### config.mk
export PLATFORM = asap7
export DESIGN_NAME = wb_port_arbiter
export DESIGN_NICKNAME = d
export VERILOG_FILES = /design/src/rtl/wb_port_arbiter.sv
export SDC_FILE = /design/constraint.sdc
export NUM_CORES = 1
export LEC_CHECK = 0
export ABC_AREA = 1
export BUFFER_PORTS_ARGS = -buffer_cell BUFx2_ASAP7_75t_R
export CAP_MARGIN = 25
export CORE_UTILIZATION = 60
export CORNER = TC
export CTS_BUF_LIST = BUFx4_ASAP7_75t_R
export CTS_CLUSTER_DIAMETER = 30
export DETAILED_ROUTE_END_ITERATION = 6
export GPL_ROUTABILITY_DRIVEN = 0
export GPL_TIMING_DRIVEN = 0
export PLACE_DENSITY_LB_ADDON = 0.1
export REMOVE_ABC_BUFFERS = 1
export SLEW_MARGIN = 20
export SYNTH_ARGS = -nofsm -noshare
export SYNTH_HDL_FRONTEND = slang
export SYNTH_SLANG_ARGS = --single-unit
### constraint.sdc
# times in ps, capacitances in fF
create_clock -name CLK -period 512 [get_ports CLK]
set_input_delay 25.6 -clock CLK [delete_from_list [all_inputs] [get_ports CLK]]
set_output_delay 25.6 -clock CLK [all_outputs]
set_load 0.5 [all_outputs]
### src/rtl/wb_port_arbiter.sv
// -----------------------------------------------------------------------------
// wb_port_arbiter
//   Shares the single register-file write port between the pipeline
//   write-back stage and the multiply/divide unit (MDU). MDU results are
//   queued in a small FIFO and drained on cycles where write-back is idle.
//   When the FIFO has gone STARVE_LIMIT cycles without draining, or the
//   pipeline targets a register that still has a queued MDU result, the
//   pipeline is stalled so the FIFO head can be written first.
//
// Ports
//   CLK, nRST        clock (rising edge), asynchronous active-low reset
//   pipe_wen/wsel/wdat   write-back stage request
//   mdu_valid/wsel/wdat  MDU result offered to the FIFO
//   mdu_ready        FIFO can accept an MDU result (registered state only)
//   stall_pipe       hold the pipeline; its write is not performed this cycle
//   WEN/wsel/wdat    register-file write port
// -----------------------------------------------------------------------------
module wb_port_arbiter #(
  parameter int DEPTH        = 2,
  parameter int STARVE_LIMIT = 4
) (
  input  logic        CLK,
  input  logic        nRST,
  input  logic        pipe_wen,
  input  logic [4:0]  pipe_wsel,
  input  logic [31:0] pipe_wdat,
  input  logic        mdu_valid,
  input  logic [4:0]  mdu_wsel,
  input  logic [31:0] mdu_wdat,
  output logic        mdu_ready,
  output logic        stall_pipe,
  output logic        WEN,
  output logic [4:0]  wsel,
  output logic [31:0] wdat
);

  localparam int AW = (DEPTH > 1) ? $clog2(DEPTH) : 1;
  localparam int SW = $clog2(STARVE_LIMIT + 1);
  localparam logic [AW:0]   DEPTH_C    = (AW + 1)'(DEPTH);
  localparam logic [SW-1:0] STARVE_MAX = SW'(STARVE_LIMIT);

  typedef enum logic [1:0] {
    IDLE  = 2'd0,
    PEND  = 2'd1,
    FORCE = 2'd2
  } state_t;

  state_t        state_q, state_d;
  logic [4:0]    mem_wsel_q [DEPTH];
  logic [31:0]   mem_wdat_q [DEPTH];
  logic [AW-1:0] rd_ptr_q, rd_ptr_d;
  logic [AW-1:0] wr_ptr_q, wr_ptr_d;
  logic [AW:0]   count_q, count_d;
  logic [SW-1:0] starve_q, starve_d;

  logic pipe_req_s;
  logic empty_s;
  logic full_s;
  logic enq_s;
  logic store_s;
  logic deq_s;
  logic hit_s;

  assign pipe_req_s = pipe_wen && (pipe_wsel != 5'd0);
  assign empty_s    = (count_q == '0);
  assign full_s     = (count_q == DEPTH_C);
  assign mdu_ready  = !full_s;
  assign enq_s      = mdu_valid && !full_s;
  // Results for $0 are accepted (handshake completes) but never stored.
  assign store_s    = enq_s && (mdu_wsel != 5'd0);

  // Same-register check against every occupied FIFO slot.
  always_comb begin
    hit_s = 1'b0;
    for (int k = 0; k < DEPTH; k++) begin
      hit_s = hit_s | (pipe_req_s && ((AW + 1)'(k) < count_q) &&
                       (mem_wsel_q[rd_ptr_q + AW'(k)] == pipe_wsel));
    end
  end

  // Write-port selection; outputs forced to idle values while in reset.
  always_comb begin
    stall_pipe = 1'b0;
    WEN        = 1'b0;
    wsel       = 5'd0;
    wdat       = 32'd0;
    deq_s      = 1'b0;
    if (!nRST) begin
      deq_s = 1'b0;
    end else if ((state_q == FORCE) || hit_s) begin
      stall_pipe = 1'b1;
      WEN        = 1'b1;
      wsel       = mem_wsel_q[rd_ptr_q];
      wdat       = mem_wdat_q[rd_ptr_q];
      deq_s      = 1'b1;
    end else if (pipe_req_s) begin
      WEN  = 1'b1;
      wsel = pipe_wsel;
      wdat = pipe_wdat;
    end else if (!empty_s) begin
      WEN   = 1'b1;
      wsel  = mem_wsel_q[rd_ptr_q];
      wdat  = mem_wdat_q[rd_ptr_q];
      deq_s = 1'b1;
    end else begin
      deq_s = 1'b0;
    end
  end

  // FIFO pointer/occupancy and starve-counter next state.
  always_comb begin
    rd_ptr_d = deq_s   ? rd_ptr_q + AW'(1) : rd_ptr_q;
    wr_ptr_d = store_s ? wr_ptr_q + AW'(1) : wr_ptr_q;
    case ({store_s, deq_s})
      2'b10:   count_d = count_q + (AW + 1)'(1);
      2'b01:   count_d = count_q - (AW + 1)'(1);
      default: count_d = count_q;
    endcase
    if (deq_s || empty_s) begin
      starve_d = '0;
    end else if (starve_q == STARVE_MAX) begin
      starve_d = starve_q;
    end else begin
      starve_d = starve_q + SW'(1);
    end
  end

  // FSM next state: derived from next occupancy and next starve count.
  always_comb begin
    state_d = state_q;
    case (state_q)
      IDLE:    state_d = (count_d != '0) ? PEND : IDLE;
      PEND,
      FORCE: begin
        if (count_d == '0) begin
          state_d = IDLE;
        end else if (starve_d == STARVE_MAX) begin
          state_d = FORCE;
        end else begin
          state_d = PEND;
        end
      end
      default: state_d = IDLE;
    endcase
  end

  // State, pointer and counter registers.
  always_ff @(posedge CLK or negedge nRST) begin
    if (!nRST) begin
      state_q  <= IDLE;
      rd_ptr_q <= '0;
      wr_ptr_q <= '0;
      count_q  <= '0;
      starve_q <= '0;
    end else begin
      state_q  <= state_d;
      rd_ptr_q <= rd_ptr_d;
      wr_ptr_q <= wr_ptr_d;
      count_q  <= count_d;
      starve_q <= starve_d;
    end
  end

  // FIFO storage.
  always_ff @(posedge CLK or negedge nRST) begin
    if (!nRST) begin
      for (int i = 0; i < DEPTH; i++) begin
        mem_wsel_q[i] <= 5'd0;
        mem_wdat_q[i] <= 32'd0;
      end
    end else if (store_s) begin
      mem_wsel_q[wr_ptr_q] <= mdu_wsel;
      mem_wdat_q[wr_ptr_q] <= mdu_wdat;
    end
  end

endmodule

---- Word-level counts from Yosys, hierarchy flattened ----
Cells that the tools add are included.
word-level totals
  flip-flop bits (word level) ............. 83
  output and inout port bits .............. 40
  word-level logic and storage cells ...... 90
cells by class
  add/subtract/negate cells ............... 5
  $lt $le $gt $ge ......................... 6
  equal/unequal tests ..................... 9
  muxes and demuxes ....................... 39
  bitwise operators ....................... 4
  reductions and logical operators ........ 18
operators by type and width
  cell                                                       count
  2-to-1 mux 32 bit                                          8
  bitwise mux 64 bit                                         1
  2-to-1 mux 5 bit                                           11
  demux 32 bit (select 1 bit)                                1
  bitwise mux 10 bit                                         1
  == test 5 bit                                              2
  2-to-1 mux 1 bit                                           10
  nonzero test 5 bit                                         2
  logical AND 1 bit                                          8
  case mux 2 bit (2 select lines)                            2
  == test 2 bit, second input constant                       3
  == test 3 bit, second input constant                       2
  greater-or-equal comparator 2 bit, second input constant   3
  logical NOT 2 bit                                          3
  2-to-1 mux 3 bit                                           2
  inverter 1 -> 2 bit                                        3
  demux 5 bit (select 1 bit)                                 1
  == test 2 x 1 -> 1 bit, second input constant              2
  less-than comparator 1 x 2 -> 1 bit, first input constant  2
  2-to-1 mux 2 bit                                           2
  adder 3 x 1 -> 3 bit, second input constant                1
  adder 1 bit, second input constant                         2
  adder 2 x 1 -> 2 bit, second input constant                1
  logical OR 1 bit                                           2
  6 further kinds                                            6

---- Longest topological paths before layout ----
Gate-level depths: netlist of run 1.
  depth in word-level cells ............... 17
  gate-level depth with buffers ........... 14
  gate-level depth less buffers ........... 13

---- Least setup slack after synthesis of run 1 ----
Ideal clock, no wire load.
  path type ............................... register to output
  from .................................... register rd_ptr_q
  to ...................................... output wdat[23]
  arrival time ............................ 335.4 ps
  required time ........................... 486.4 ps
  path slack .............................. 151.0 ps
  cell stages (with the launch flop) ...... 14
  path buffers ............................ 3
  cell sequence ........................... DFFASRHQNx1 -> INVx4 -> BUFx3 -> NAND2x1 -> AOI21x1 -> NOR2x1 -> NOR2x1 -> NAND3x1 -> AOI21x1 -> OAI21x1 -> NAND2x1 -> BUFx3 -> BUFx3 -> AO32x1
between the ends
  word-level cells in the longest chain between the ends .. 11
  elaborated cells on any way between the ends .. 22
  those cells by class .................... add/sub (1); eq/ne (2); mux (13); bitwise (3); reduce/logical (3)
RTL lines
  item                                                 RTL line  text
  from (decl)                                          51        logic [AW-1:0] rd_ptr_q, rd_ptr_d;
  from (signal assigned)                               157       rd_ptr_q <= rd_ptr_d;
  adder 1 bit                                          77        (mem_wsel_q[rd_ptr_q + AW'(k)] == pipe_wsel));
  inverter 1 -> 2 bit (not written as such)            77
  2-to-1 mux 5 bit (not written as such) (3 in a row)  77
  == test 5 bit                                        77
  logical AND 1 bit                                    76        hit_s = hit_s | (pipe_req_s && ((AW + 1)'(k) < count_q) &&
  bitwise OR 1 bit                                     76
  logical OR 1 bit                                     90        end else if ((state_q == FORCE) || hit_s) begin
  2-to-1 mux 32 bit *                                  90
  2-to-1 mux 32 bit *                                  88        if (!nRST) begin
  to (decl)                                            34        output logic [31:0] wdat
Mark *: on every way between the ends. The rest lies on a longest branch, timed or not. The select of a mux whose other input is x is not followed.

---- Final worst setup path of run 1 ----
  from .................................... register rd_ptr_q
  to ...................................... output wsel[4]
between the ends
  word-level cells in the longest chain between the ends .. 11
  elaborated cells on any way between the ends .. 19
  those cells by class .................... add/sub (1); eq/ne (2); mux (10); bitwise (3); reduce/logical (3)
RTL lines
  item                                                 RTL line  text
  adder 1 bit                                          77
  inverter 1 -> 2 bit (not written as such)            77
  2-to-1 mux 5 bit (not written as such) (3 in a row)  77
  == test 5 bit                                        77
  logical AND 1 bit                                    76
  bitwise OR 1 bit                                     76
  logical OR 1 bit                                     90
  2-to-1 mux 5 bit *                                   90
  2-to-1 mux 5 bit *                                   88
  to (decl)                                            33        output logic [4:0] wsel,
Marked as above.

==> results of run 1 <==
[layout by cell type, fill, tap and decap left out, drive strengths merged]
master,count
NOR3,2
CKINVDC,1
OR5,1
NAND3,10
OA21,50
AOI21,18
AO21,41
AO32,37
DFFASRHQN,83
TIEHI,83
XOR2,5
AND2,11
OAI21,24
AND3,21
OA211,1
INV,59
NOR2,71
BUF,220
XNOR2,1
NAND2,123
[metal layers]
layer,track usage,wire length (um)
M7,0,0
M6,0,0
M5,0.0464,95
M4,0.0313,240
M3,0.249,890
M2,0.274,578
[registers in the layout, indices dropped and copies added (netlist names)]
name and cells:
count_q 2, state_q 2, rd_ptr_q 1, starve_q 3, mem_wsel_q 10, mem_wdat_q 64
wr_ptr_q 1
[per-stage QoR]
stage,instance area [sq um],worst slack (ps),power [W],cells
2_1_floorplan,78.5,-281,0.000977,631
3_3_place_gp,89.4,-470,0.00109,832
3_5_place_dp,93.0,-54.3,0.00111,853
4_1_cts,101,5.41,0.00123,942
5_1_grt,101,-1.63,0.00129,946
6_report,101,16.8,0.00124,946
[worst max-delay path, cell delays in order (launching register included)]
cell and delay, ps:
DFFASRHQNx1 73, BUFx6f 31, BUFx6f 28, CKINVDCx8 28, NAND2x1 27, NAND2x1 22, OA21x2 25, NAND2x1 10
NOR2x1 13, OAI21x1 14, BUFx3 28, AND3x4 38, AO32x1 35, BUFx2 19
[how the worst max path moves through the flow]
stage	start	endpoint	slack, ps	cells after the start
3_5_place_dp	rd_ptr_q	wdat[18]	-54	12
6_report	rd_ptr_q	wsel[4]	17	13
5_1_grt	rd_ptr_q	wsel[0]	-2	13
3_3_place_gp	rd_ptr_q	wdat[18]	-470	10
4_1_cts	rd_ptr_q	wdat[0]	5	14
2_1_floorplan	rd_ptr_q	wdat[0]	-281	9
[power by group]
part	switching, W	total, W	leakage (nW)	internal, W
clock network	0.0000698	0.000107	1.64	0.0000373
logic	0.000378	0.000727	53.5	0.000349
registers	0.0000846	0.000410	15.1	0.000326
total	0.000532	0.00124	70.3	0.000712
[Yosys cell counts (2+ instances only)]
library cell,instances
BUFx2,33
NAND2x2,3
AO21x1,40
NOR2x2,4
AO32x1,37
AND3x1,18
DFFASRHQNx1,83
AND2x2,10
BUFx3,5
NOR3x1,2
XOR2x2,5
INVx1,50
NAND2x1,120
NOR2x1,67
OAI21x1,24
OA21x2,50
BUFx6f,2
AOI21x1,18
NAND3x1,8
INVx2,2
[cells by family after synthesis]
group | after synthesis
AO/OA/AOI/OAI | 171
XOR/XNOR | 6
buffers and inverters | 94
flip-flops | 83
other | 1
AND/OR/NAND/NOR | 235
[cell type report]
class,count,area [sq um]
clock buffers,9,0.919
clock inverters,7,0.525
fillers,654,27.8
inverters,53,2.62
multi-input cells,416,42.2
flip-flops and latches,83,31.5
well taps,84,2.45
tie cells,83,3.63
repair buffers,211,17.6
[timing repair]
item / in CTS / in global routing
hold buffers: 68 / 0
hold endpoints to repair: 80 / 0
resized for setup: 7 / 7
setup buffers: 3 / 2
pin swaps: 1 / 1
cloned: 2 / 2
setup endpoints to repair: 39 / 37
==> flow_summary.toml, run 1 <==
[grt]
grtUsageTotal = 0.122
grt_max_degree = 51
first_global_vias = 6161
grt_pass1_wl_um = 2870
grt_overflow = 0

[worst_hold_path]
min_to = "mem_wsel_q[9]"
whs_path_depth = 4
hold_start = "mdu_wsel[4]"
hp-class = "input pin to flop"

[sta]
post-route-min-period_ps = 495
hold_viol = 0
setup_tns_ps = 0
slew_violations = 0
clock_skew_ps = 5.50
tightest_slew_ps = 172
fmax_mhz = 2020
maxSlewHeadroom = 0.462
holdWs_ps = 0.0371
fin_crit_sh = 0.967
setup_viol = 0

[synthesis]
ys_top_cells_by_area = "DFFASRHQNx1 (40%), NAND2x1 (13%), NOR2x1 (7.5%), OA21x2 (6.5%), AO32x1 (5.5%)"
synth_async_sr_flop_share = 1.00
synth_adder_area_share = 0
synth_top_area_frac = 0.402
yosysSeqAreaShare = 0.402
yosys.area.top_type = "DFFASRHQNx1"
ys_types = 29
netlist_instances = 590
synth_comb_area_leader = "simple AND/OR/NAND/NOR gates"
syn_area_sq_um = 78.3
ys_seq_elements = 83
ys.flop_type = "DFFASRHQNx1"
synth_xor_area_frac = 0.0123
ys_warn_count = 1
synth_compound_gate_area_share = 0.230
yosys.area_share.simple = 0.281
postSynthAreaPerCell_sq_um = 0.133

[routing]
drc = 0
ant_nets = 0
num_vias = 6378
viasPerCell = 6.74
drt-pass1-iter-count = 4
wl_per_cell_um = 1.91
drt_wl_total_um = 1800
drt-initial-drc-count = 132

[pwr]
powerDensity_nw_per_um2 = 12300
leakage_nw = 70.3
vdd_drop_max_mv = 4.39

[layout]
post-route-util = 0.785
n_antenna_cell = 0
syn2layout_area_growth_pct = 29.5
nets = 935
layout-drive-gt1-share = 0.364

[clock_network]
cts_tree = "done"
ctsRootBufferMaster = "BUFx4"
cts_sinks = 83
clk_path_buf_depth = 2
numCtsBuffers = 9
clk_latency_ps = 66
path_clk_slew_ps = 29
htree_levels = 3

[worst_setup_path]
worstPathArrival_ps = 470
rrSetupSlack_ps = 65
start_kind = "flop"
reg2reg_depth = 9
worstSetupPathType = "flop to output port"
crit_fanout = 32
r2r_end = "mem_wdat_q[57]"
crit_required_ps = 486
r2r-start = "count_q[1]"
endpoint_kind = "output port"

[die]
die_w_um = 13.4
placementRows = 42
start_util = 0.606
die_y_um = 13.4
coreArea_sq_um = 129
die_area_sq_um = 180
ioPinCount = 118

[status]
status = "complete, no violations"

[placed_design]
portBuffers = 117
hpwl_um = 1180

[job]
cap_violations = 0
(Power assumes the default switching activity.)
==> inputs of run 2 (changes only) <==
--- a/config.mk
+++ b/config.mk
@@ -5,7 +5,6 @@
 export SDC_FILE = /design/constraint.sdc
 export NUM_CORES = 1
 export LEC_CHECK = 0
-export ABC_AREA = 1
 export BUFFER_PORTS_ARGS = -buffer_cell BUFx2_ASAP7_75t_R
 export CAP_MARGIN = 25
 export CORE_UTILIZATION = 60
==> run 2 against run 1 <==
Area after synthesis down 14%. Register-to-register slack better by 30 ps. Worst hold slack better by 10 ps. Sequential share of layout area up 3.5 points. Cell count down 12%. Fmax down 0.95%. Wire length down 15%. Critical path type unchanged. Largest cell class unchanged. Largest power group unchanged.
==> flow_summary.toml, run 2 <==
[worst_setup_path]
crit_required_ps = 486
worstPathArrival_ps = 474
worstSetupPathType = "flop to output port"
crit_fanout = 43
start_kind = "flop"
endpoint_kind = "output port"

[sta]
post-route-min-period_ps = 500
fmax_mhz = 2000
tightest_slew_ps = 118
maxSlewHeadroom = 0.632
hold_viol = 0
clock_skew_ps = 5.26
setup_viol = 0
holdWs_ps = 10.2
worst_slack_ps = 12.0
fin_crit_sh = 0.977
slew_violations = 0

[grt]
grt_overflow = 0
grt_max_degree = 44
grt_pass1_wl_um = 2480
first_global_vias = 5365
grtUsageTotal = 0.117

[layout]
final_common_cell = "BUFx2"
reg.largest.list = "mem_wdat_q: 64 flops, mem_wsel_q: 10 flops, starve_q: 3 flops"
multi_input_comb_area_sq_um = 33.1
layout-drive-gt1-share = 0.376
post-route-util = 0.843
seqCellArea_sq_um = 31.5
largest_register_ffs = 64
largest-register = "mem_wdat_q"
final_cell_mix = "BUFx2 (195), AO21x1 (84), DFFASRHQNx1 (83), TIEHIx1 (83), NOR2x1 (78)"
syn2layout_area_growth_pct = 34.9
nFillCells = 475
n_antenna_cell = 0
nets = 834

[synthesis]
ys_top_cells_by_area = "DFFASRHQNx1 (47%), AO21x1 (11%), NOR2x1 (10%), NAND2x1 (8.7%), AO32x1 (5.7%)"
yosys.area_share.simple = 0.250
ys.flop_type = "DFFASRHQNx1"
yosysSeqAreaShare = 0.466
synthTopCellsByCount = "AO21x1 (84), DFFASRHQNx1 (83), NOR2x1 (78)"
syn_area_sq_um = 67.5
synth_top_area_frac = 0.466
synth_compound_gate_area_share = 0.198
ys_seq_elements = 83
yosys.area.top_type = "DFFASRHQNx1"
synth_comb_area_leader = "simple AND/OR/NAND/NOR gates"
postSynthAreaPerCell_sq_um = 0.144
ys_warn_count = 1
synth.most_common_cell = "AO21x1"
synth_async_sr_flop_share = 1.00
synth_adder_area_share = 0
ys_types = 33
synth_xor_area_frac = 0.0387
netlist_instances = 467

[clock_network]
htree_levels = 3
ctsRootBufferMaster = "BUFx4"
path_clk_slew_ps = 27
cts_sinks = 83
clk_path_buf_depth = 2
clk_latency_ps = 65
numCtsBuffers = 9
cts_tree = "done"

[routing]
wl_per_cell_um = 1.84
drt-initial-drc-count = 122
num_vias = 5581
viasPerCell = 6.67
drc = 0
drt-pass1-iter-count = 4
drt_wl_total_um = 1540
ant_nets = 0

[die]
coreArea_sq_um = 108
die_w_um = 12.6
die_y_um = 12.6
die_area_sq_um = 159
ioPinCount = 118
start_util = 0.625
placementRows = 38

[pwr]
powerDensity_nw_per_um2 = 12200
vdd_drop_max_mv = 5.42
leakage_nw = 62.0

[placed_design]
place_ws_ps = -19.4
portBuffers = 117
hpwl_um = 1060

[status]
status = "complete, no violations"

[job]
cap_violations = 0

[worst_hold_path]
hp-class = "input pin to flop"
-- run 2: cell count changes after synthesis, sizes merged, moves of 15 or more --
cell and delta:
OA21 -45, NAND2 -56, AO21 +43, OAI21 -24, INV -38, AOI21 -15
-- run 2: power by group --
group / internal (W) / switching [W]
Sequential: 0.000323 / 0.0000870
Combinational: 0.000322 / 0.000275
Clock: 0.0000358 / 0.0000661
Total: 0.000681 / 0.000428
-- run 2: layout make-up --
cell class                      count  share of cell area
Multi-Input combinational cell    339               0.363
Sequential cell                    83               0.346
Timing Repair Buffer              225               0.204
Tie cell                           83              0.0399
Tap cell                           76              0.0243
Clock buffer                        9              0.0101
Inverter                           15             0.00801
Clock inverter                      7             0.00480
-- run 2: metal layers --
metal / vias to the layer above / global-route usage / routed length, um
M1: 2093 / - / -
M2: 2971 / 0.259 / 510
M3: 445 / 0.234 / 774
M4: 72 / 0.0355 / 176
M5: 0 / 0.0466 / 77
M6: 0 / 0 / 0
M7: - / 0 / 0
-- run 2: logic make-up after synthesis --
group | count (synthesis)
simple gates | 188
compound gates | 134
flops | 83
buf+inv | 45
xor+xnor | 16
other cells | 1
-- run 2: per-stage QoR --
step / TNS, ps / cells / power, W / instance area (sq um)
5_1_grt: -1.05 / 837 / 0.00115 / 91.1
3_5_place_dp: -225 / 734 / 0.000981 / 82.9
3_3_place_gp: -17085 / 712 / 0.000956 / 79.4
2_1_floorplan: -8157 / 519 / 0.000856 / 68.6
6_report: 0 / 837 / 0.00111 / 91.1
4_1_cts: 0 / 830 / 0.00110 / 90.4
-- run 2: path summary, 6_finish.rpt --
path / start / end / slack, ps / cells after the start
worst max-delay path: rd_ptr_q / wdat[3] / 12 / 12
worst min-delay path: mdu_valid / count_q[1] / 10 / 3
worst max register to register: rd_ptr_q / state_q[1] / 96 / 12
worst min register to register: mem_wdat_q[1] / mem_wdat_q[1] / 77 / 2
max in group asynchronous: nRST / mem_wdat_q[41] / 434 / 6
min in group asynchronous: nRST / mem_wdat_q[56] / 15 / 5
-- run 2: timing repair --
action,CTS,global route
hold buffers,75,4
gates resized for setup,5,0
setup buffers,5,2
endpoints found under the setup margin,37,34
endpoints found under the hold margin,118,10
pin swaps,1,2
gates cloned,0,1
-- run 2: critical path: stages (launching register included) --
cell and delay (ps):
DFFASRHQNx1 63, BUFx6f 23, BUFx6f 18, INVx6 34
AO21x1 37, XOR2x2 30, AND3x1 16, AO32x1 38
OR3x2 41, BUFx6f 24, BUFx6f 23, AO32x1 31
BUFx2 21
